Note: the PDK is modified. The flow below ran on ASAP7 with modified .lib files, in which the cells' delays, pin capacitances and power were randomly rescaled. The results are therefore not those of the original ASAP7. The other PDK files (.lef, .gds, wire RC) are unchanged.

## src/rtl/alu_result_reader.sv

```systemverilog
// Result RAM filled by the ALU store side and drained as a wrap-around address
// range over a valid/ready stream, one beat every two cycles at most.
module alu_result_reader #(
    parameter int DATA_W = 8,
    parameter int ADDR_W = 4
) (
    input  logic              clk,
    input  logic              rst_n,
    input  logic              wr_en,
    input  logic [ADDR_W-1:0] wr_addr,
    input  logic [DATA_W-1:0] wr_data,
    input  logic              rd_start,
    input  logic [ADDR_W-1:0] rd_base,
    input  logic [ADDR_W:0]   rd_len,
    output logic              busy,
    output logic [DATA_W-1:0] out_data,
    output logic              out_valid,
    input  logic              out_ready,
    output logic              out_last,
    output logic              done
);

    localparam int DEPTH = 2 ** ADDR_W;
    localparam logic [ADDR_W:0] DEPTH_LEN = (ADDR_W + 1)'(DEPTH);
    localparam logic [ADDR_W:0] ONE_LEN = (ADDR_W + 1)'(1);

    typedef enum logic [1:0] {IDLE, FETCH, STREAM, FIN} state_t;

    state_t state;
    state_t state_next;

    logic [DATA_W-1:0] ram [DEPTH];
    logic [DATA_W-1:0] rd_q;
    logic [ADDR_W-1:0] addr;
    logic [ADDR_W-1:0] addr_inc;
    logic [ADDR_W-1:0] rd_addr;
    logic [ADDR_W:0]   cnt;
    logic [ADDR_W:0]   eff_len;
    logic              hs;
    logic              last_beat;
    logic              rd_issue;
    logic              rd_hit;

    assign eff_len   = (rd_len > DEPTH_LEN) ? DEPTH_LEN : rd_len;
    assign addr_inc  = addr + 1'b1;
    assign hs        = (state == STREAM) && out_ready;
    assign last_beat = (cnt == ONE_LEN);

    // A read is issued when a non-empty command is accepted, or when a
    // non-final beat is handed off and the next word has to be fetched.
    assign rd_issue = ((state == IDLE) && rd_start && (eff_len != '0)) ||
                      (hs && !last_beat);
    assign rd_addr  = (state == IDLE) ? rd_base : addr_inc;
    assign rd_hit   = wr_en && (wr_addr == rd_addr);

    always_ff @(posedge clk) begin
        if (!rst_n) begin
            state <= IDLE;
        end else begin
            state <= state_next;
        end
    end

    always_comb begin
        state_next = state;
        case (state)
            IDLE: begin
                if (rd_start) begin
                    state_next = (eff_len == '0) ? FIN : FETCH;
                end
            end
            FETCH: state_next = STREAM;
            STREAM: begin
                if (out_ready) begin
                    state_next = last_beat ? FIN : FETCH;
                end
            end
            FIN: state_next = IDLE;
            default: state_next = IDLE;
        endcase
    end

    always_comb begin
        busy      = (state != IDLE);
        out_valid = (state == STREAM);
        out_last  = (state == STREAM) && last_beat;
        done      = (state == FIN);
    end

    always_ff @(posedge clk) begin
        if (!rst_n) begin
            addr     <= '0;
            cnt      <= '0;
            out_data <= '0;
        end else begin
            case (state)
                IDLE: begin
                    if (rd_start) begin
                        addr <= rd_base;
                        cnt  <= eff_len;
                    end
                end
                FETCH: out_data <= rd_q;
                STREAM: begin
                    if (out_ready) begin
                        addr <= addr_inc;
                        cnt  <= cnt - 1'b1;
                    end
                end
                default: ;
            endcase
        end
    end

    always_ff @(posedge clk) begin
        if (wr_en) begin
            ram[wr_addr] <= wr_data;
        end
    end

    // Write-first: a write landing on the word being read wins the beat.
    always_ff @(posedge clk) begin
        if (!rst_n) begin
            rd_q <= '0;
        end else if (rd_issue) begin
            rd_q <= rd_hit ? wr_data : ram[rd_addr];
        end
    end

endmodule
```

## config.mk

```make
export PLATFORM = asap7
export DESIGN_NAME = alu_result_reader
export DESIGN_NICKNAME = d
export VERILOG_FILES = /design/src/rtl/alu_result_reader.sv
export SDC_FILE = /design/constraint.sdc
export NUM_CORES = 1
export LEC_CHECK = 0
export BC_NLDM_LIB_FILES = /design/modified/asap7sc7p5t_AO_RVT_FF_nldm_211120.lib /design/modified/asap7sc7p5t_INVBUF_RVT_FF_nldm_220122.lib /design/modified/asap7sc7p5t_OA_RVT_FF_nldm_211120.lib /design/modified/asap7sc7p5t_SIMPLE_RVT_FF_nldm_211120.lib /design/modified/asap7sc7p5t_SEQ_RVT_FF_nldm_220123.lib
export BUFFER_PORTS_ARGS = -buffer_cell BUFx2_ASAP7_75t_R
export CAP_MARGIN = 20
export CELL_PAD_IN_SITES_DETAIL_PLACEMENT = 1
export CELL_PAD_IN_SITES_GLOBAL_PLACEMENT = 1
export CORE_ASPECT_RATIO = 0.5
export CORE_MARGIN = 1.5
export CORE_UTILIZATION = 30
export CORNER = BC
export CTS_CLUSTER_DIAMETER = 30
export CTS_CLUSTER_SIZE = 28
export DETAILED_ROUTE_END_ITERATION = 6
export PLACE_DENSITY_LB_ADDON = 0.1
export REMOVE_ABC_BUFFERS = 1
export SETUP_SLACK_MARGIN = 15.0
export SKIP_CTS_REPAIR_TIMING = 1
export SYNTH_ARGS = -nofsm -noshare
export SYNTH_HDL_FRONTEND = slang
export SYNTH_SLANG_ARGS = --single-unit
```

## constraint.sdc

```tcl
# times in ps, capacitances in fF
create_clock -name clk -period 570 [get_ports clk]
set_clock_uncertainty 10 [all_clocks]
set_input_delay 0 -clock clk [delete_from_list [all_inputs] [get_ports clk]]
set_output_delay 0 -clock clk [all_outputs]
set_load 2 [all_outputs]
```

## asap7_excerpts/config.mk

```make
# Some lines of asap7/config.mk
# The design's config.mk overrides what is set with ?=.
export DONT_USE_CELLS          = *x1p*_ASAP7* *xp*_ASAP7*
export DONT_USE_CELLS          += SDF* ICG*
export MIN_ROUTING_LAYER       ?= M2
export MIN_CLK_ROUTING_LAYER   ?= M4
export MAX_ROUTING_LAYER       ?= M7
```

## asap7_excerpts/tech.lef

```lef
# Some lines of asap7/lef/asap7_tech_1x_201209.lef
LAYER M1
  TYPE ROUTING ;
  DIRECTION VERTICAL ;
  PITCH 0.036 ;
  WIDTH 0.018 ;
END M1
LAYER M2
  TYPE ROUTING ;
  DIRECTION HORIZONTAL ;
  WIDTH 0.018 ;
  PITCH 0.045 0.036 ;
END M2
LAYER M3
  TYPE ROUTING ;
  DIRECTION VERTICAL ;
  PITCH 0.036 ;
  WIDTH 0.018 ;
END M3
LAYER M4
  TYPE ROUTING ;
  DIRECTION HORIZONTAL ;
  PITCH 0.048 ;
  WIDTH 0.024 ;
END M4
LAYER M5
  TYPE ROUTING ;
  DIRECTION VERTICAL ;
  PITCH 0.048 ;
  WIDTH 0.024 ;
END M5
LAYER M6
  TYPE ROUTING ;
  DIRECTION HORIZONTAL ;
  PITCH 0.064 ;
  WIDTH 0.032 ;
END M6
LAYER M7
  TYPE ROUTING ;
  DIRECTION VERTICAL ;
  PITCH 0.064 ;
  WIDTH 0.032 ;
  TYPE ROUTING ;
  DIRECTION VERTICAL ;
END M7
# Some lines of asap7/lef/asap7sc7p5t_28_R_1x_220121a.lef
SITE asap7sc7p5t
  CLASS CORE ;
  SIZE 0.054 BY 0.270 ;
END asap7sc7p5t
```

## asap7_excerpts/setRC.tcl

```tcl
# Some lines of asap7/setRC.tcl
# Resistance in kohm and capacitance in fF, per um of wire. Final timing uses extracted values instead.
set_layer_rc -layer M2 -resistance 4.62311E-02 -capacitance 1.84542E-01
set_layer_rc -layer M3 -resistance 3.63251E-02 -capacitance 1.53955E-01
set_layer_rc -layer M4 -resistance 2.03083E-02 -capacitance 1.89434E-01
set_layer_rc -layer M5 -resistance 1.93005E-02 -capacitance 1.71593E-01
set_layer_rc -layer M6 -resistance 1.18619E-02 -capacitance 1.76146E-01
set_layer_rc -layer M7 -resistance 1.25311E-02 -capacitance 1.47030E-01
set_wire_rc -signal -resistance 3.23151E-02 -capacitance 1.73323E-01
set_wire_rc -clock -resistance 5.13971E-02 -capacitance 1.44549E-01
```

## asap7_excerpts/modified/cells.lib

```liberty
/* modified .lib: these are not the original PDK's values */
/* Excerpt of the modified library that the flow read. It holds, for a selection of cell families,
   the type with the most total area after synthesis of run 1. It also covers part of the worst
   setup path after layout of run 1. Delay tables are given for some arcs of that path, cut to the
   rows and columns near its slews and loads. Where several tables fit an arc's edges, the slowest
   sets its delay; tables that set no delay on this path are left out. The other tables are samples,
   cut to their first index points. All files have the units and conditions of the first. Everything
   else is left out. */
/* /design/modified/asap7sc7p5t_AO_RVT_FF_nldm_211120.lib (modified) */
library (asap7sc7p5t_AO_RVT_FF_nldm_211120) {
  delay_model : table_lookup;
  capacitive_load_unit (1,ff);
  leakage_power_unit : "1pW";
  time_unit : "1ps";
  voltage_unit : "1V";
  input_threshold_pct_fall : 50;
  input_threshold_pct_rise : 50;
  nom_voltage : 0.77;
  output_threshold_pct_fall : 50;
  output_threshold_pct_rise : 50;
  slew_lower_threshold_pct_fall : 10;
  slew_lower_threshold_pct_rise : 10;
  slew_upper_threshold_pct_fall : 90;
  slew_upper_threshold_pct_rise : 90;
  lu_table_template (delay_template_7x7_x1) {
    variable_1 : input_net_transition;
    variable_2 : total_output_net_capacitance;
  }
  power_lut_template (power_template_7x7_x1) {
    variable_1 : input_transition_time;
    variable_2 : total_output_net_capacitance;
  }
  cell (AO21x1_ASAP7_75t_R) {
    area : 0.08748;
    leakage_power () {
      value : 97.598;
    }
    pin (Y) {
      direction : output;
      function : "(A1 * A2) + (B)";
      internal_power () {
        related_pin : "B";
        when : "(!A1 * !A2)";
        rise_power (power_template_7x7_x1) {
          index_1 ("5, 10");
          index_2 ("0.72, 1.44, 2.88");
          values ( \
            "0.1283, 0.134336, 0.13957", \
            "0.122139, 0.127106, 0.132524" \
          );
        }
      }
    }
    pin (A1) {
      direction : input;
      capacitance : 0.682009;
      rise_capacitance : 0.682009;
      fall_capacitance : 0.672757;
    }
    pin (A2) {
      direction : input;
      capacitance : 0.69759;
      rise_capacitance : 0.69759;
      fall_capacitance : 0.697401;
    }
    pin (B) {
      direction : input;
      capacitance : 0.697909;
      rise_capacitance : 0.6895;
      fall_capacitance : 0.697909;
    }
  }
  cell (AO32x1_ASAP7_75t_R) {
    area : 0.11664;
    pin (Y) {
      direction : output;
      function : "(A1 * A2 * A3) + (B1 * B2)";
      timing () {
        related_pin : "A3";
        timing_sense : positive_unate;
        timing_type : combinational;
        when : "(A1 * A2 * B1 * !B2)";
        cell_fall (delay_template_7x7_x1) {
          index_1 ("10, 20");
          index_2 ("0.72, 1.44");
          values ( \
            "28.7323, 31.827", \
            "31.7442, 34.8399" \
          );
        }
      }
    }
    pin (A1) {
      direction : input;
      capacitance : 0.611526;
      rise_capacitance : 0.606136;
      fall_capacitance : 0.611526;
    }
    pin (A2) {
      direction : input;
      capacitance : 0.516711;
      rise_capacitance : 0.516711;
      fall_capacitance : 0.513027;
    }
    pin (A3) {
      direction : input;
      capacitance : 0.569193;
      rise_capacitance : 0.569193;
      fall_capacitance : 0.565215;
    }
    pin (B1) {
      direction : input;
      capacitance : 0.5345;
      rise_capacitance : 0.533675;
      fall_capacitance : 0.5345;
    }
    pin (B2) {
      direction : input;
      capacitance : 0.487398;
      rise_capacitance : 0.487398;
      fall_capacitance : 0.481751;
    }
  }
}
/* /design/modified/asap7sc7p5t_INVBUF_RVT_FF_nldm_220122.lib (modified) */
library (asap7sc7p5t_INVBUF_RVT_FF_nldm_211120) {
  lu_table_template (delay_template_7x7_x1) {
    variable_1 : input_net_transition;
    variable_2 : total_output_net_capacitance;
  }
  cell (BUFx2_ASAP7_75t_R) {
    area : 0.0729;
    leakage_power () {
      value : 146.124;
    }
    pin (Y) {
      direction : output;
      function : "A";
      timing () {
        related_pin : "A";
        timing_sense : positive_unate;
        timing_type : combinational;
        cell_rise (delay_template_7x7_x1) {
          index_1 ("5, 10");
          index_2 ("1.44, 2.88, 5.76");
          values ( \
            "11.678, 13.7827, 17.5147", \
            "13.0813, 15.1805, 18.9148" \
          );
        }
      }
    }
    pin (A) {
      direction : input;
      capacitance : 0.738614;
      rise_capacitance : 0.738614;
      fall_capacitance : 0.738184;
    }
  }
  cell (INVx1_ASAP7_75t_R) {
    area : 0.04374;
    leakage_power () {
      value : 59.6876;
    }
    pin (Y) {
      direction : output;
      function : "!A";
      timing () {
        related_pin : "A";
        timing_sense : negative_unate;
        timing_type : combinational;
        cell_rise (delay_template_7x7_x1) {
          index_1 ("5, 10");
          index_2 ("0.72, 1.44, 2.88");
          values ( \
            "5.14806, 7.10554, 10.9386", \
            "6.61307, 8.77241, 12.5882" \
          );
        }
      }
    }
    pin (A) {
      direction : input;
      capacitance : 0.724739;
      rise_capacitance : 0.724699;
      fall_capacitance : 0.724739;
    }
  }
}
/* /design/modified/asap7sc7p5t_OA_RVT_FF_nldm_211120.lib (modified) */
library (asap7sc7p5t_OA_RVT_FF_nldm_211120) {
  lu_table_template (delay_template_7x7_x1) {
    variable_1 : input_net_transition;
    variable_2 : total_output_net_capacitance;
  }
  power_lut_template (power_template_7x7_x1) {
    variable_1 : input_transition_time;
    variable_2 : total_output_net_capacitance;
  }
  cell (OA211x2_ASAP7_75t_R) {
    area : 0.11664;
    leakage_power () {
      value : 230.727;
    }
    pin (Y) {
      direction : output;
      function : "(A1 * B * C) + (A2 * B * C)";
      internal_power () {
        related_pin : "C";
        when : "(!A1 * A2 * B)";
        rise_power (power_template_7x7_x1) {
          index_1 ("5, 10");
          index_2 ("1.44, 2.88, 5.76");
          values ( \
            "0.297501, 0.305279, 0.317249", \
            "0.294742, 0.302257, 0.31433" \
          );
        }
      }
    }
    pin (A1) {
      direction : input;
      capacitance : 0.584459;
      rise_capacitance : 0.57957;
      fall_capacitance : 0.584459;
    }
    pin (A2) {
      direction : input;
      capacitance : 0.616053;
      rise_capacitance : 0.615672;
      fall_capacitance : 0.616053;
    }
    pin (B) {
      direction : input;
      capacitance : 0.471978;
      rise_capacitance : 0.471978;
      fall_capacitance : 0.464714;
    }
    pin (C) {
      direction : input;
      capacitance : 0.483042;
      rise_capacitance : 0.483042;
      fall_capacitance : 0.474273;
    }
  }
  cell (OA21x2_ASAP7_75t_R) {
    area : 0.10206;
    pin (Y) {
      direction : output;
      function : "(A1 * B) + (A2 * B)";
      timing () {
        related_pin : "A2";
        timing_sense : positive_unate;
        timing_type : combinational;
        cell_fall (delay_template_7x7_x1) {
          index_1 ("40, 80");
          index_2 ("2.88, 5.76, 11.52, 23.04");
          values ( \
            "35.9428, 41.2474, 50.4877, 67.6533", \
            "44.6335, 50.0158, 59.3183, 76.6787" \
          );
        }
      }
    }
    pin (A1) {
      direction : input;
      capacitance : 0.667826;
      rise_capacitance : 0.65893;
      fall_capacitance : 0.667826;
    }
    pin (A2) {
      direction : input;
      capacitance : 0.700369;
      rise_capacitance : 0.700369;
      fall_capacitance : 0.700295;
    }
    pin (B) {
      direction : input;
      capacitance : 0.687227;
      rise_capacitance : 0.687227;
      fall_capacitance : 0.679592;
    }
  }
}
/* /design/modified/asap7sc7p5t_SIMPLE_RVT_FF_nldm_211120.lib (modified) */
library (asap7sc7p5t_SIMPLE_RVT_FF_nldm_250407) {
  lu_table_template (delay_template_7x7) {
    variable_1 : input_net_transition;
    variable_2 : total_output_net_capacitance;
  }
  cell (AND2x2_ASAP7_75t_R) {
    area : 0.08748;
    cell_leakage_power : 116.065;
    leakage_power () {
      value : 116.065;
    }
    pin (Y) {
      direction : output;
      function : "(A * B)";
    }
    pin (A) {
      direction : input;
      capacitance : 0.559872;
      rise_capacitance : 0.559872;
      fall_capacitance : 0.548694;
    }
    pin (B) {
      direction : input;
      capacitance : 0.571241;
      rise_capacitance : 0.570378;
      fall_capacitance : 0.571241;
    }
  }
  cell (AND2x4_ASAP7_75t_R) {
    area : 0.1458;
    pin (Y) {
      direction : output;
      function : "(A * B)";
      timing () {
        related_pin : "A";
        timing_sense : positive_unate;
        timing_type : combinational;
        cell_fall (delay_template_7x7) {
          index_1 ("80, 160");
          index_2 ("23.04, 46.08");
          values ( \
            "60.2926, 78.36", \
            "75.2116, 93.3112" \
          );
        }
      }
    }
    pin (A) {
      direction : input;
      capacitance : 1.11701;
      rise_capacitance : 1.11701;
      fall_capacitance : 1.09462;
    }
    pin (B) {
      direction : input;
      capacitance : 1.07643;
      rise_capacitance : 1.07452;
      fall_capacitance : 1.07643;
    }
  }
  cell (NAND2x1_ASAP7_75t_R) {
    area : 0.08748;
    cell_leakage_power : 89.818;
    leakage_power () {
      value : 89.818;
    }
    pin (Y) {
      direction : output;
      function : "(!A) + (!B)";
      timing () {
        related_pin : "A";
        timing_sense : negative_unate;
        timing_type : combinational;
        cell_rise (delay_template_7x7) {
          index_1 ("5, 10");
          index_2 ("0.72, 1.44, 2.88");
          values ( \
            "8.14269, 10.2451, 14.3318", \
            "9.86368, 11.9786, 16.0931" \
          );
        }
      }
    }
    pin (A) {
      direction : input;
      capacitance : 1.13293;
      rise_capacitance : 1.13293;
      fall_capacitance : 1.09758;
    }
    pin (B) {
      direction : input;
      capacitance : 1.13458;
      rise_capacitance : 1.13289;
      fall_capacitance : 1.13458;
    }
  }
  cell (NOR2x1_ASAP7_75t_R) {
    area : 0.08748;
    cell_leakage_power : 109.636;
    leakage_power () {
      value : 109.636;
    }
    pin (Y) {
      direction : output;
      function : "(!A * !B)";
      timing () {
        related_pin : "A";
        timing_sense : negative_unate;
        timing_type : combinational;
        cell_rise (delay_template_7x7) {
          index_1 ("5, 10, 20");
          index_2 ("0.72, 1.44, 2.88");
          values ( \
            "6.45256, 8.24906, 11.7628", \
            "7.61158, 9.46542, 12.9967", \
            "9.10477, 11.3151, 15.2389" \
          );
        }
      }
    }
    pin (A) {
      direction : input;
      capacitance : 1.31822;
      rise_capacitance : 1.27383;
      fall_capacitance : 1.31822;
    }
    pin (B) {
      direction : input;
      capacitance : 1.33607;
      rise_capacitance : 1.33607;
      fall_capacitance : 1.3337;
    }
  }
  cell (OR2x2_ASAP7_75t_R) {
    area : 0.08748;
    pin (Y) {
      direction : output;
      function : "(A) + (B)";
      timing () {
        related_pin : "B";
        timing_sense : positive_unate;
        timing_type : combinational;
        cell_fall (delay_template_7x7) {
          index_1 ("20, 40");
          index_2 ("1.44, 2.88");
          values ( \
            "31.1174, 34.7742", \
            "38.0337, 41.8239" \
          );
        }
      }
    }
    pin (A) {
      direction : input;
      capacitance : 0.510966;
      rise_capacitance : 0.499745;
      fall_capacitance : 0.510966;
    }
    pin (B) {
      direction : input;
      capacitance : 0.509117;
      rise_capacitance : 0.509117;
      fall_capacitance : 0.508609;
    }
  }
  cell (OR3x1_ASAP7_75t_R) {
    area : 0.08748;
    cell_leakage_power : 85.9119;
    leakage_power () {
      value : 85.9119;
    }
    pin (Y) {
      direction : output;
      function : "(A) + (B) + (C)";
    }
    pin (A) {
      direction : input;
      capacitance : 0.581789;
      rise_capacitance : 0.581789;
      fall_capacitance : 0.580696;
    }
    pin (B) {
      direction : input;
      capacitance : 0.545736;
      rise_capacitance : 0.535299;
      fall_capacitance : 0.545736;
    }
    pin (C) {
      direction : input;
      capacitance : 0.575179;
      rise_capacitance : 0.563515;
      fall_capacitance : 0.575179;
    }
  }
  cell (XNOR2x2_ASAP7_75t_R) {
    area : 0.16038;
    cell_leakage_power : 211.48;
    leakage_power () {
      value : 211.48;
    }
    pin (Y) {
      direction : output;
      function : "(A * B) + (!A * !B)";
      timing () {
        related_pin : "B";
        timing_sense : positive_unate;
        timing_type : combinational;
        when : "A";
        cell_fall (delay_template_7x7) {
          index_1 ("40, 80");
          index_2 ("1.44, 2.88");
          values ( \
            "36.4837, 40.3019", \
            "44.142, 48.1133" \
          );
        }
      }
    }
    pin (A) {
      direction : input;
      capacitance : 0.952371;
      rise_capacitance : 0.94673;
      fall_capacitance : 0.952371;
    }
    pin (B) {
      direction : input;
      capacitance : 0.892619;
      rise_capacitance : 0.892619;
      fall_capacitance : 0.808031;
    }
  }
}
/* /design/modified/asap7sc7p5t_SEQ_RVT_FF_nldm_220123.lib (modified) */
library (asap7sc7p5t_SEQ_RVT_FF_nldm_220123) {
  lu_table_template (delay_template_7x7) {
    variable_1 : input_net_transition;
    variable_2 : total_output_net_capacitance;
  }
  power_lut_template (passive_power_template_7x1) {
    variable_1 : input_transition_time;
  }
  cell (DFFHQNx1_ASAP7_75t_R) {
    area : 0.2916;
    leakage_power () {
      value : 247.145;
    }
    pin (QN) {
      direction : output;
      function : "IQN";
      timing () {
        related_pin : "CLK";
        timing_sense : non_unate;
        timing_type : rising_edge;
        cell_fall (delay_template_7x7) {
          index_1 ("10, 20");
          index_2 ("5.76, 11.52, 23.04");
          values ( \
            "75.3333, 96.7395, 136.286", \
            "79.2669, 100.717, 140.222" \
          );
        }
      }
    }
    pin (CLK) {
      direction : input;
      capacitance : 0.662953;
      rise_capacitance : 0.65716;
      fall_capacitance : 0.662953;
      internal_power () {
        when : "(!D * !QN)";
        fall_power (passive_power_template_7x1) {
          index_1 ("5, 10");
          values ( \
            "0.788333, 0.78197" \
          );
        }
      }
    }
    pin (D) {
      direction : input;
      capacitance : 0.789114;
      rise_capacitance : 0.789114;
      fall_capacitance : 0.786455;
    }
    ff (IQN,IQNN) {
      clocked_on : "CLK";
      next_state : "!D";
    }
  }
}
```

Results with the modified .lib:
# --- Word-level counts from Yosys, hierarchy flattened ---
# Memories as Yosys holds them, arrays and structs flattened. A register that Yosys moved wholly into a read port is not among the register bits.
# Cells that the tools add are included.
word_totals:
  wordCells: 44
  out_inout_bits: 12
  mem_bits_rw: 128
  reg_bits: 19
  input_bits: 26
  memories: 1
memory_table:
  columns: ["name", "words", "width", "read_ports", "rd_clocked_by_memory_dff", "wr", "line", "rtl"]
  rows:
  - ["ram", 16, 8, 1, 1, 1, "32", "logic [DATA_W-1:0] ram [DEPTH];"]
op_classes:
  addsub: 2
  eq_ne: 6
  reduce_logical: 15
  muxes: 15
  n_lt_le_gt_ge: 1
ops:
  columns: ["operator", "n"]
  rows:
  - ["$mux W5", 3]
  - ["$mux W4", 3]
  - ["$pmux W5 S2", 1]
  - ["$mux W2", 4]
  - ["$pmux W2 S4", 1]
  - ["$pmux W4 S2", 1]
  - ["$eq A5 B1 Y1 const B", 1]
  - ["$gt A5 B5 Y1 const B", 1]
  - ["$logic_and A1 B1 Y1", 5]
  - ["$logic_not A5 Y1", 1]
  - ["$reduce_bool A5 Y1", 1]
  - ["$sub A5 B1 Y5 const B", 1]
  - ["$add A4 B1 Y4 const B", 1]
  - ["$eq A2 B2 Y1 const B", 2]
  - ["$reduce_bool A2 Y1", 2]
  - ["$reduce_and A3 Y1", 1]
  - ["$eq A2 B1 Y1 const B", 1]
  - ["$logic_not A1 Y1", 2]
  - ["$logic_not A2 Y1", 1]
  - ["$mux W1", 2]
  - ["$ne A2 B1 Y1 const B", 1]
  - ["$ne A2 B2 Y1 const B", 1]
  - ["$reduce_and A2 Y1", 1]
  - ["$logic_or A1 B1 Y1", 1]

# --- Depth between registers and ports, before layout ---
# Gate-level depths: netlist of run 1.
depth:
  depth_word: 6
  ltp_mapped: 11
  ltp_nobuf: 8

# --- Worst setup path after synthesis of run 1 ---
# No wires, ideal clock.
synth_path:
  path_type: "reg-to-reg"
  from: "register addr[0]"
  to: "register rd_q[0] (read register of ram)"
  t_required_ps: 543.7
  arrival_time_ps: 341.2
  path_buffers: 0
  path_stages_with_launch: 8
  synth_period_minus_slack_ps: 367.4
  setup_slack_ps: 202.6
  setup_ps: 16.3
  cell_sequence: "DFFHQNx1 XOR2x2 AOI21x1 XNOR2x1 OR3x1 OR3x2 OR2x2 AO32x1"
synth_between:
  elab_chain_len: 2
synth_lines:
  columns: ["element", "line", "rtl"]
  rows:
  - ["from (decl)", "34", "logic [ADDR_W-1:0] addr;"]
  - ["from (signal assigned)", "99", "addr <= rd_base;"]
  - ["from (signal assigned)", "106", "addr <= addr_inc;"]
  - ["$add A4 B1 Y4", "45", "assign addr_inc = addr + 1'b1;"]
  - ["$mux W4", "53", "assign rd_addr = (state == IDLE) ? rd_base : addr_inc;"]
  - ["to (decl)", "33", "logic [DATA_W-1:0] rd_q;"]
# No other way between the ends.
# A chain may end at the register's enable or synchronous reset.

# --- Final worst setup path of run 1 ---
layout_path:
  from: "register state[1]"
  to: "register rd_q[0] (read register of ram)"
layout_between:
  elab_chain_len: 4
  elab_cells_between_ends: 8
  cone_classes: "1 x eq/ne; 1 x mux; 6 x reduce/logical"
layout_lines:
  columns: ["element", "line", "rtl"]
  rows:
  - ["from (decl)", "29", "state_t state;"]
  - ["from (signal assigned)", "60", "state <= state_next;"]
  - ["$eq A2 B2 Y1 / $logic_not A2 Y1 (equally long branches)", "46, 51, 53", null]
  - ["$logic_and A1 B1 Y1 (on tied branches)", "46, 51", null]
  - ["$logic_and A1 B1 Y1 (on tied branches)", "52, 51", null]
  - ["$logic_or A1 B1 Y1", "51", "assign rd_issue = ((state == IDLE) && rd_start && (eff_len != '0)) ||"]
# Several ways; a longest one is shown, not always the timed one.

# --- Cells and area after synthesis of run 1, for the excerpt's cell types ---
synth_cell_usage:
  columns: ["cell", "n", "area_um2"]
  rows:
  - ["DFFHQNx1", 155, 45.198]
  - ["AO21x1", 107, 9.360]
  - ["OA211x2", 68, 7.932]
  - ["NAND2x1", 84, 7.348]
  - ["OA21x2", 69, 7.042]
  - ["NOR2x1", 72, 6.299]
  - ["BUFx2", 72, 5.249]
  - ["OR3x1", 23, 2.012]
  - ["AND2x2", 18, 1.575]
  - ["AO32x1", 12, 1.400]
  - ["INVx1", 30, 1.312]
  - ["OR2x2", 8, 0.700]
  - ["XNOR2x2", 4, 0.642]
  - ["AND2x4", 1, 0.146]
  - ["types not in the excerpt (17)", 119, 17.029]
  - ["all cells", 842, 113.243]

# --- Cell delays on the worst setup path of the routed design of run 1 ---
# Extracted parasitics: loads include the wires, and delays are computed at the effective capacitance, not at the whole load.
layout_path_start:
  path_type: "reg-to-reg"
  launch_clock_arrival_ps: 60.3
layout_path_arcs:
  columns: ["cell", "arc", "edges", "wire_delay_in_ps", "in_slew_ps", "load_fF", "cell_delay_ps", "t_out_ps"]
  rows:
  - ["DFFHQNx1", "CLK->QN", "rise->fall", 0.0, 10.8, 10.18, 91.7, 152.0]
  - ["AND2x4", "A->Y", "fall->fall", 0.8, 90.1, 28.07, 58.8, 211.6]
  - ["OA21x2", "A2->Y", "fall->fall", 15.1, 74.2, 10.06, 54.3, 281.0]
  - ["XNOR2x2", "B->Y", "fall->fall", 1.0, 41.7, 0.69, 34.8, 316.9]
  - ["OR3x1", "C->Y", "fall->fall", 0.1, 10.4, 2.39, 39.0, 356.0]
  - ["OR3x2", "B->Y", "fall->fall", 0.1, 25.7, 5.73, 53.4, 409.5]
  - ["OR2x2", "B->Y", "fall->fall", 1.5, 33.1, 0.74, 33.8, 444.9]
  - ["AO32x1", "A3->Y", "fall->fall", 0.1, 10.4, 0.87, 29.4, 474.4]
layout_capture:
  arrival_time_ps: 474.5
  t_required_ps: 613.0
  setup_slack_ps: 138.5

Results with the modified .lib:
==> flow_summary.json, run 1 <==
{
  "status": "completed",
  "min_period_ps": 432,
  "slew-limit-headroom": 0.420,
  "vias_per_cell": 7.61,
  "num_antenna_cells": 0,
  "synth_fa_ha_area_frac": 0,
  "totalWireLength_um": 3080,
  "drt_pass1_iterations": 4,
  "htreeDepth": 4,
  "cp-end-kind": "flip-flop",
  "synth_area_um2": 113,
  "async_flop_share": 0,
  "die_area_um2": 510,
  "synth_cell_types": 31,
  "critPathMaxFanout": 28,
  "final_common_cell": "DFFHQNx1",
  "synth_comb_area_leader": "compound AO/OA/AOI/OAI gates",
  "io_buffer_count": 37,
  "fin_crit_sh": 0.757,
  "route.m4.wl_um": 153,
  "cts-root-buf": "BUFx8",
  "cts_tree": "built",
  "grt_use_total": 0.0698,
  "start_kind": "flip-flop",
  "most-common-layout-cells": "DFFHQNx1 (155), BUFx2 (118), AO21x1 (106)",
  "clock_latency_ps": 63,
  "m2_length_um": 1450,
  "ant_nets": 0,
  "power.total_w": 0.00175,
  "grt_max_degree": 60,
  "cts_buffers": 17,
  "clk_path_buf_depth": 2,
  "rows": 50,
  "maxCapViolCount": 0,
  "synth_compound_area_frac": 0.352,
  "die_h_um": 16.7,
  "power_density_nw_per_um2": 13600,
  "avgSynthCellArea_um2": 0.134,
  "synthSimpleGateAreaFrac": 0.181,
  "holdWs_ps": 0.740,
  "finalHoldViolations": 0,
  "clk_pin_slew_ps": 11,
  "setup_slack_ps": 138,
  "nets": 940,
  "yosys_warnings": 1,
  "critPathKind": "reg -> reg",
  "yosysSeqAreaShare": 0.399,
  "grt_overflow": 0,
  "slew_viol_final": 0,
  "pin_count": 38,
  "worstMarginPinSlew_ps": 186,
  "fill_cells": 2054,
  "leakage_nw": 123,
  "place_ws_ps": 146,
  "ir_drop_v": 0.00469,
  "reg2reg_setup_slack_ps": 138,
  "finalSetupViolCount": 0,
  "wire_per_inst_um": 2.92,
  "synth-xor-area-share": 0.00863,
  "fin_cells": 1053,
  "rsz0062_at_grt": "no",
  "cts.sinks": 155,
  "synth_ff_type": "DFFHQNx1",
  "required_ps": 613,
  "coreArea_um2": 370,
  "worstPathArrival_ps": 474,
  "drc": 0,
  "start_util": 0.306,
  "synthCells": 842,
  "hold_class": "in -> reg",
  "dp.cells": 940,
  "syn_to_final_growth_pct": 13.5,
  "vias": 8009,
  "chipWidth_um": 30.5,
  "fmax_ghz": 2.32,
  "wl_m3_um": 1410,
  "first_iter_violations": 156,
  "grt_pass1_vias": 7016,
  "grt_pass1_wl_um": 4320,
  "gp_congestion": 0.568,
  "tns_ps": 0,
  "drive_gt1_frac": 0.369,
  "synth_seq_cells": 155,
  "hpwl_um": 1900
}
[cells by family after synthesis]
family / after synthesis
buf+inv: 104
flops: 155
simple gates: 230
compound gates: 347
xor+xnor: 6
[cells in the mapped netlist (4+ instances only)]
cell type	instances	area, µm²
OR3x1	23	2.01
AO31x2	7	1.63
AO32x1	12	1.40
NAND2x1	84	7.35
NOR2x1	72	6.30
OA21x2	69	7.04
AO21x1	107	9.36
AO22x1	18	2.36
AND4x1	4	0.408
AOI211x1	23	4.02
AOI21x1	20	2.33
BUFx2	72	5.25
AND3x1	15	1.31
DFFHQNx1	155	45.2
XNOR2x2	4	0.642
OAI21x1	14	1.63
AND2x2	18	1.57
INVx1	30	1.31
OA211x2	68	7.93
OR2x2	8	0.700
AO211x2	9	2.10
[worst paths after layout]
check | startpoint | cells past startpoint | endpoint
worst max-delay path | state[1]$_SDFFE_PN0P_ | 7 | rd_q[0]$_SDFFE_PN0P_
worst min-delay path | rd_base[3] | 5 | addr[3]$_SDFFE_PN0P_
worst max register to register | state[1]$_SDFFE_PN0P_ | 7 | rd_q[0]$_SDFFE_PN0P_
worst min register to register | ram[8][1]$_DFFE_PP_ | 2 | ram[8][1]$_DFFE_PP_
[worst max-delay path, cell delays in order, from the launching register on]
cell      delay (ps)
DFFHQNx1          92
AND2x4            59
OA21x2            54
XNOR2x2           35
OR3x1             39
OR3x2             53
OR2x2             34
AO32x1            29
[layer usage]
layer | vias up | GRT usage | part of all wire
M7 | - | 0 | 0
M6 | 0 | 0 | 0
M5 | 0 | 0.0173 | 0.022
M4 | 48 | 0.0210 | 0.050
M3 | 229 | 0.128 | 0.46
M2 | 4606 | 0.173 | 0.47
M1 | 3126 | - | -
[area by class of cell]
cell class                 count  area [µm²]  area share
multi-input combinational    583        61.3       0.477
sequential                   155        45.2       0.352
timing repair buffer         126        9.36      0.0728
clock buffer                  21        6.39      0.0497
tap                          126        3.67      0.0286
inverter                      31        1.40      0.0109
clock inverter                11        1.22     0.00953
[report_power, final]
| group | leakage (nW) | total, W | internal [W] | switching, W |
|---|---|---|---|---|
| logic | 73.6 | 0.000446 | 0.000247 | 0.000199 |
| clock network | 11.8 | 0.000635 | 0.000397 | 0.000238 |
| registers | 38.0 | 0.000668 | 0.000597 | 0.0000708 |
| total | 123 | 0.00175 | 0.00124 | 0.000508 |
[sequential cells by signal, summed over array words and instances (netlist names)]
| signal | flops |
|---|---|
| addr | 4 |
| cnt | 5 |
| rd_q | 8 |
| state | 2 |
| ram | 128 |
| out_data | 8 |
[through the flow]
stage	utilization	instance area, µm²
after detailed placement	0.311	115
after floorplan	-	108
after global routing	0.347	129
after CTS	0.331	123
after global placement	0.311	115
final	0.347	129
Note: power is estimated with default switching activity, not from simulation.
==> run 2, diff against run 1 <==
- clock period: 570 -> 375 ps (I/O delays scaled with it)
Results with the modified .lib:
==> flow_summary.json, run 2 (same netlist as run 1, synthesis figures left out) <==
{
  "hold_class": "in -> reg",
  "hpwl_um": 1870,
  "cts_buffers": 17,
  "cp-end-kind": "flip-flop",
  "r2r_cells": 7,
  "worstPathArrival_ps": 398,
  "cts-root-buf": "BUFx8",
  "die_area_um2": 510,
  "vias_per_cell": 7.83,
  "wire_per_inst_um": 2.90,
  "fin_crit_sh": 0.943,
  "cts_tree": "built",
  "top_register": "ram",
  "clk_pin_slew_ps": 12,
  "clock_latency_ps": 64,
  "crit_family": "simple AND/OR/NAND/NOR gates",
  "clockPowerShare": 0.350,
  "tns_ps": 0,
  "pwr-share-seq": 0.384,
  "crit_top_cell": "XNOR2x2",
  "status": "completed",
  "placed_cell_area_um2": 116,
  "drive_gt1_frac": 0.387,
  "largest_reg_flops": 128,
  "holdWs_ps": 0.435,
  "path_cells": "OR3x1 -> XNOR2x2 -> AO21x1 -> XNOR2x2 -> OR3x2 -> OR2x2 -> AO32x1",
  "ir_drop_v": 0.00852,
  "grt_pass1_vias": 7114,
  "syn_to_final_growth_pct": 15.2,
  "grt_use_m3": 0.120,
  "min_period_ps": 354,
  "m2_usage": 0.174,
  "totalWireLength_um": 3090,
  "grt_max_degree": 50,
  "drc": 0,
  "start_kind": "flip-flop",
  "use_m4": 0.0190,
  "worstMarginPinSlew_ps": 177,
  "num_antenna_cells": 0,
  "rsz0062_at_grt": "no",
  "grt_overflow": 0,
  "power_density_nw_per_um2": 20300,
  "io_buffer_count": 37,
  "start_util": 0.306,
  "ant_nets": 0,
  "whs_path_depth": 5,
  "coreArea_um2": 370,
  "critPathMaxFanout": 8,
  "slew_viol_final": 0,
  "nets": 954,
  "p_sw_frac": 0.294,
  "die_h_um": 16.7,
  "power_switching_w": 0.000780,
  "cts.sinks": 155,
  "pin_count": 38,
  "wl_m3_um": 1350,
  "maxCapViolCount": 0,
  "rows": 50,
  "drt_pass1_iterations": 4,
  "grt_use_total": 0.0678,
  "crit_path_max_incr_delay_ps": 73,
  "required_ps": 419,
  "slew-limit-headroom": 0.447,
  "chipWidth_um": 30.5,
  "finalHoldViolations": 0,
  "critPathKind": "reg -> reg",
  "route.m4.wl_um": 182,
  "finalSetupViolCount": 0,
  "crit_buf_inv": 0,
  "multi_input_comb_area_um2": 61.4,
  "most-common-layout-cells": "DFFHQNx1 (153), BUFx2 (112), AO21x1 (106)",
  "vias": 8338,
  "gp_congestion": 0.557,
  "final-seq-area_um2": 45.2,
  "leakage_nw": 127,
  "top_regs": "ram: 128 flops, out_data: 8 flops, rd_q: 8 flops",
  "clk_path_buf_depth": 2,
  "htreeDepth": 4,
  "fin_area_um2": 130,
  "slowest_stage": "DFFHQNx2",
  "grt_pass1_wl_um": 4250,
  "crit_cells": 7,
  "power.total_w": 0.00265,
  "p_int_w": 0.00187,
  "final_common_cell": "DFFHQNx1",
  "first_iter_violations": 154,
  "m2_length_um": 1480,
  "power_frac_comb": 0.267,
  "top_usage_layer": "M2",
  "fill_cells": 2063,
  "fmax_ghz": 2.83
}
[run 2: final timing paths]
check | start | slack [ps] | endpoint
worst max register to register | addr[1]$_SDFFE_PN0P_ | 21 | rd_q[0]$_SDFFE_PN0P_
worst max-delay path | addr[1]$_SDFFE_PN0P_ | 21 | rd_q[0]$_SDFFE_PN0P_
worst min register to register | ram[10][2]$_DFFE_PP_ | 53 | ram[10][2]$_DFFE_PP_
worst min-delay path | wr_data[0] | 0.4 | ram[2][0]$_DFFE_PP_
[run 2: cell type report]
type | count | share of cell area
timing repair buffer | 140 | 0.0884
tap | 126 | 0.0282
clock buffer | 21 | 0.0458
sequential | 155 | 0.347
multi-input combinational | 583 | 0.471
clock inverter | 9 | 0.00961
inverter | 31 | 0.0107
[run 2: power groups by stage]
stage	Combinational (W)	Clock, W	Sequential (W)
finish	0.000706	0.000927	0.00102
global placement	0.000654	0	0.00104
global route	0.000739	0.000955	0.00102
CTS	0.000658	0.000935	0.00102
detailed placement	0.000656	0	0.00103
floorplan	0.000564	0	0.00103
[run 2: per-stage QoR]
step	cells	worst slack [ps]	utilization
final	1065	21.2	0.352
after floorplan	769	-326	-
after global routing	1065	14.9	0.352
after global placement	951	16.2	0.314
after detailed placement	951	14.9	0.314
after CTS	981	18.3	0.334
[run 2: metal layers]
metal | up-vias | part of all wire
M2 | 4818 | 0.48
M3 | 305 | 0.44
M4 | 59 | 0.059
M7 | - | 0
M5 | 2 | 0.024
M1 | 3152 | -
M6 | 2 | 0
[run 2: worst register-to-register path, delay by kind of cell, from the launching register on]
| family | cells | stage delay, ps |
|---|---|---|
| flip-flops | 1 | 73 |
| AO/OA/AOI/OAI | 2 | 55 |
| XOR/XNOR | 2 | 79 |
| AND/OR/NAND/NOR | 3 | 133 |
==> run 3, diff against run 2 <==
- REMOVE_ABC_BUFFERS: 1 -> not set
Results with the modified .lib:
==> flow_summary.json, run 3 (same netlist as run 1, synthesis figures left out) <==
{
  "status": "completed",
  "cts_buffers": 17,
  "num_antenna_cells": 0,
  "start_kind": "flip-flop",
  "final_common_cell": "DFFHQNx1",
  "wire_per_inst_um": 2.88,
  "fin_crit_sh": 0.943,
  "cts.sinks": 155,
  "grt_pass1_wl_um": 4300,
  "multi_input_comb_area_um2": 61.4,
  "nets": 958,
  "slew-limit-headroom": 0.440,
  "final-seq-area_um2": 45.3,
  "totalWireLength_um": 3080,
  "worstPathArrival_ps": 395,
  "whs_path_depth": 6,
  "top_regs": "ram: 128 flops, out_data: 8 flops, rd_q: 8 flops",
  "most-common-layout-cells": "DFFHQNx1 (151), BUFx2 (121), AO21x1 (105)",
  "cts_tree": "built",
  "leakage_nw": 128,
  "maxCapViolCount": 0,
  "rows": 50,
  "r2r_end": "rd_q[5]$_SDFFE_PN0P_",
  "vias_per_cell": 7.74,
  "finalSetupViolCount": 0,
  "finalHoldViolations": 0,
  "clk_path_buf_depth": 2,
  "largest_reg_flops": 128,
  "drive_gt1_frac": 0.393,
  "die_area_um2": 510,
  "place_ws_ps": 11.6,
  "coreArea_um2": 370,
  "holdCritStartpoint": "rd_base[2]",
  "fmax_ghz": 2.83,
  "r2r-start": "addr[1]$_SDFFE_PN0P_",
  "start_util": 0.306,
  "gp_congestion": 0.555,
  "r2r_cells": 7,
  "reg2reg_setup_slack_ps": 21,
  "m2_length_um": 1470,
  "hpwl_um": 1920,
  "cts-root-buf": "BUFx8",
  "utilization": 0.353,
  "wl_m3_um": 1410,
  "chipWidth_um": 30.5,
  "drt_pass1_iterations": 4,
  "pin_count": 38,
  "worstMarginPinSlew_ps": 179,
  "ir_drop_v": 0.00630,
  "first_iter_violations": 148,
  "fill_cells": 2019,
  "tns_ps": 0,
  "grt_overflow": 0,
  "vias": 8290,
  "io_buffer_count": 37,
  "grt_max_degree": 56,
  "syn_nets": 868,
  "ant_nets": 0,
  "clock_latency_ps": 61,
  "top_register": "ram",
  "startpoint": "addr[1]$_SDFFE_PN0P_",
  "cp-end-kind": "flip-flop",
  "die_h_um": 16.7,
  "critPathKind": "reg -> reg",
  "hold_class": "in -> reg",
  "rsz0062_at_grt": "no",
  "route.m4.wl_um": 128,
  "grt_pass1_vias": 7168,
  "required_ps": 417,
  "critPathMaxFanout": 8,
  "grt_use_total": 0.0691,
  "slew_viol_final": 0,
  "htreeDepth": 4,
  "whs_endpoint": "addr[2]$_SDFFE_PN0P_",
  "syn_to_final_growth_pct": 15.5,
  "min_period_ps": 354,
  "clk_pin_slew_ps": 11,
  "drc": 0,
  "power_density_nw_per_um2": 20700,
  "setup_slack_ps": 21.4
}
[run 3: cell count changes in the layout (fill, tap and decap cells not counted), sizes merged]
cell / previous run / this run
BUF: 161 / 167
[run 3: how the worst max path moves through the flow]
| stage | endpoint | slack [ps] | cells past startpoint |
|---|---|---|---|
| 2_1_floorplan | rd_q[1]$_SDFFE_PN0P_ | 12 | 7 |
| 3_3_place_gp | rd_q[2]$_SDFFE_PN0P_ | 12 | 7 |
| 3_5_place_dp | rd_q[4]$_SDFFE_PN0P_ | 12 | 7 |
| 4_1_cts | rd_q[5]$_SDFFE_PN0P_ | 14 | 7 |
| 5_1_grt | rd_q[5]$_SDFFE_PN0P_ | 15 | 7 |
| 6_report | rd_q[5]$_SDFFE_PN0P_ | 21 | 7 |
[run 3: per-layer routing]
metal  part of all wire  track usage
M7                    0            0
M6                    0            0
M5                0.023       0.0154
M4                0.042       0.0163
M3                 0.46        0.129
M2                 0.48        0.175
[run 3: where the power goes]
group          leakage, nW  total (W)  switching, W  internal [W]
Sequential            38.3    0.00102      0.000109      0.000908
Clock                 12.5    0.00100      0.000379      0.000623
Combinational         77.0   0.000694      0.000309      0.000385
Total                  128    0.00271      0.000797       0.00192
[run 3: per-stage QoR]
step / area [µm²] / hold WS (ps) / power [W] / cells
after floorplan: 113 / -6.39 / 0.00160 / 842
after global placement: 116 / 20.9 / 0.00169 / 950
after detailed placement: 116 / 21.2 / 0.00169 / 950
after CTS: 124 / -46.8 / 0.00269 / 982
after global routing: 131 / 0.261 / 0.00278 / 1071
final: 131 / 2.41 / 0.00271 / 1071
[run 3: area by class of cell]
class | instances | area share
tap | 126 | 0.0281
clock inverter | 9 | 0.0100
inverter | 31 | 0.0108
multi-input combinational | 583 | 0.469
sequential | 155 | 0.346
clock buffer | 23 | 0.0506
timing repair buffer | 144 | 0.0850
[run 3: worst max-delay path, stage by stage, from the launching register on]
cell,delay (ps)
DFFHQNx2,73
OR3x1,45
XNOR2x2,37
AO21x2,25
XNOR2x2,41
OR3x2,52
OR2x2,32
AO32x1,28
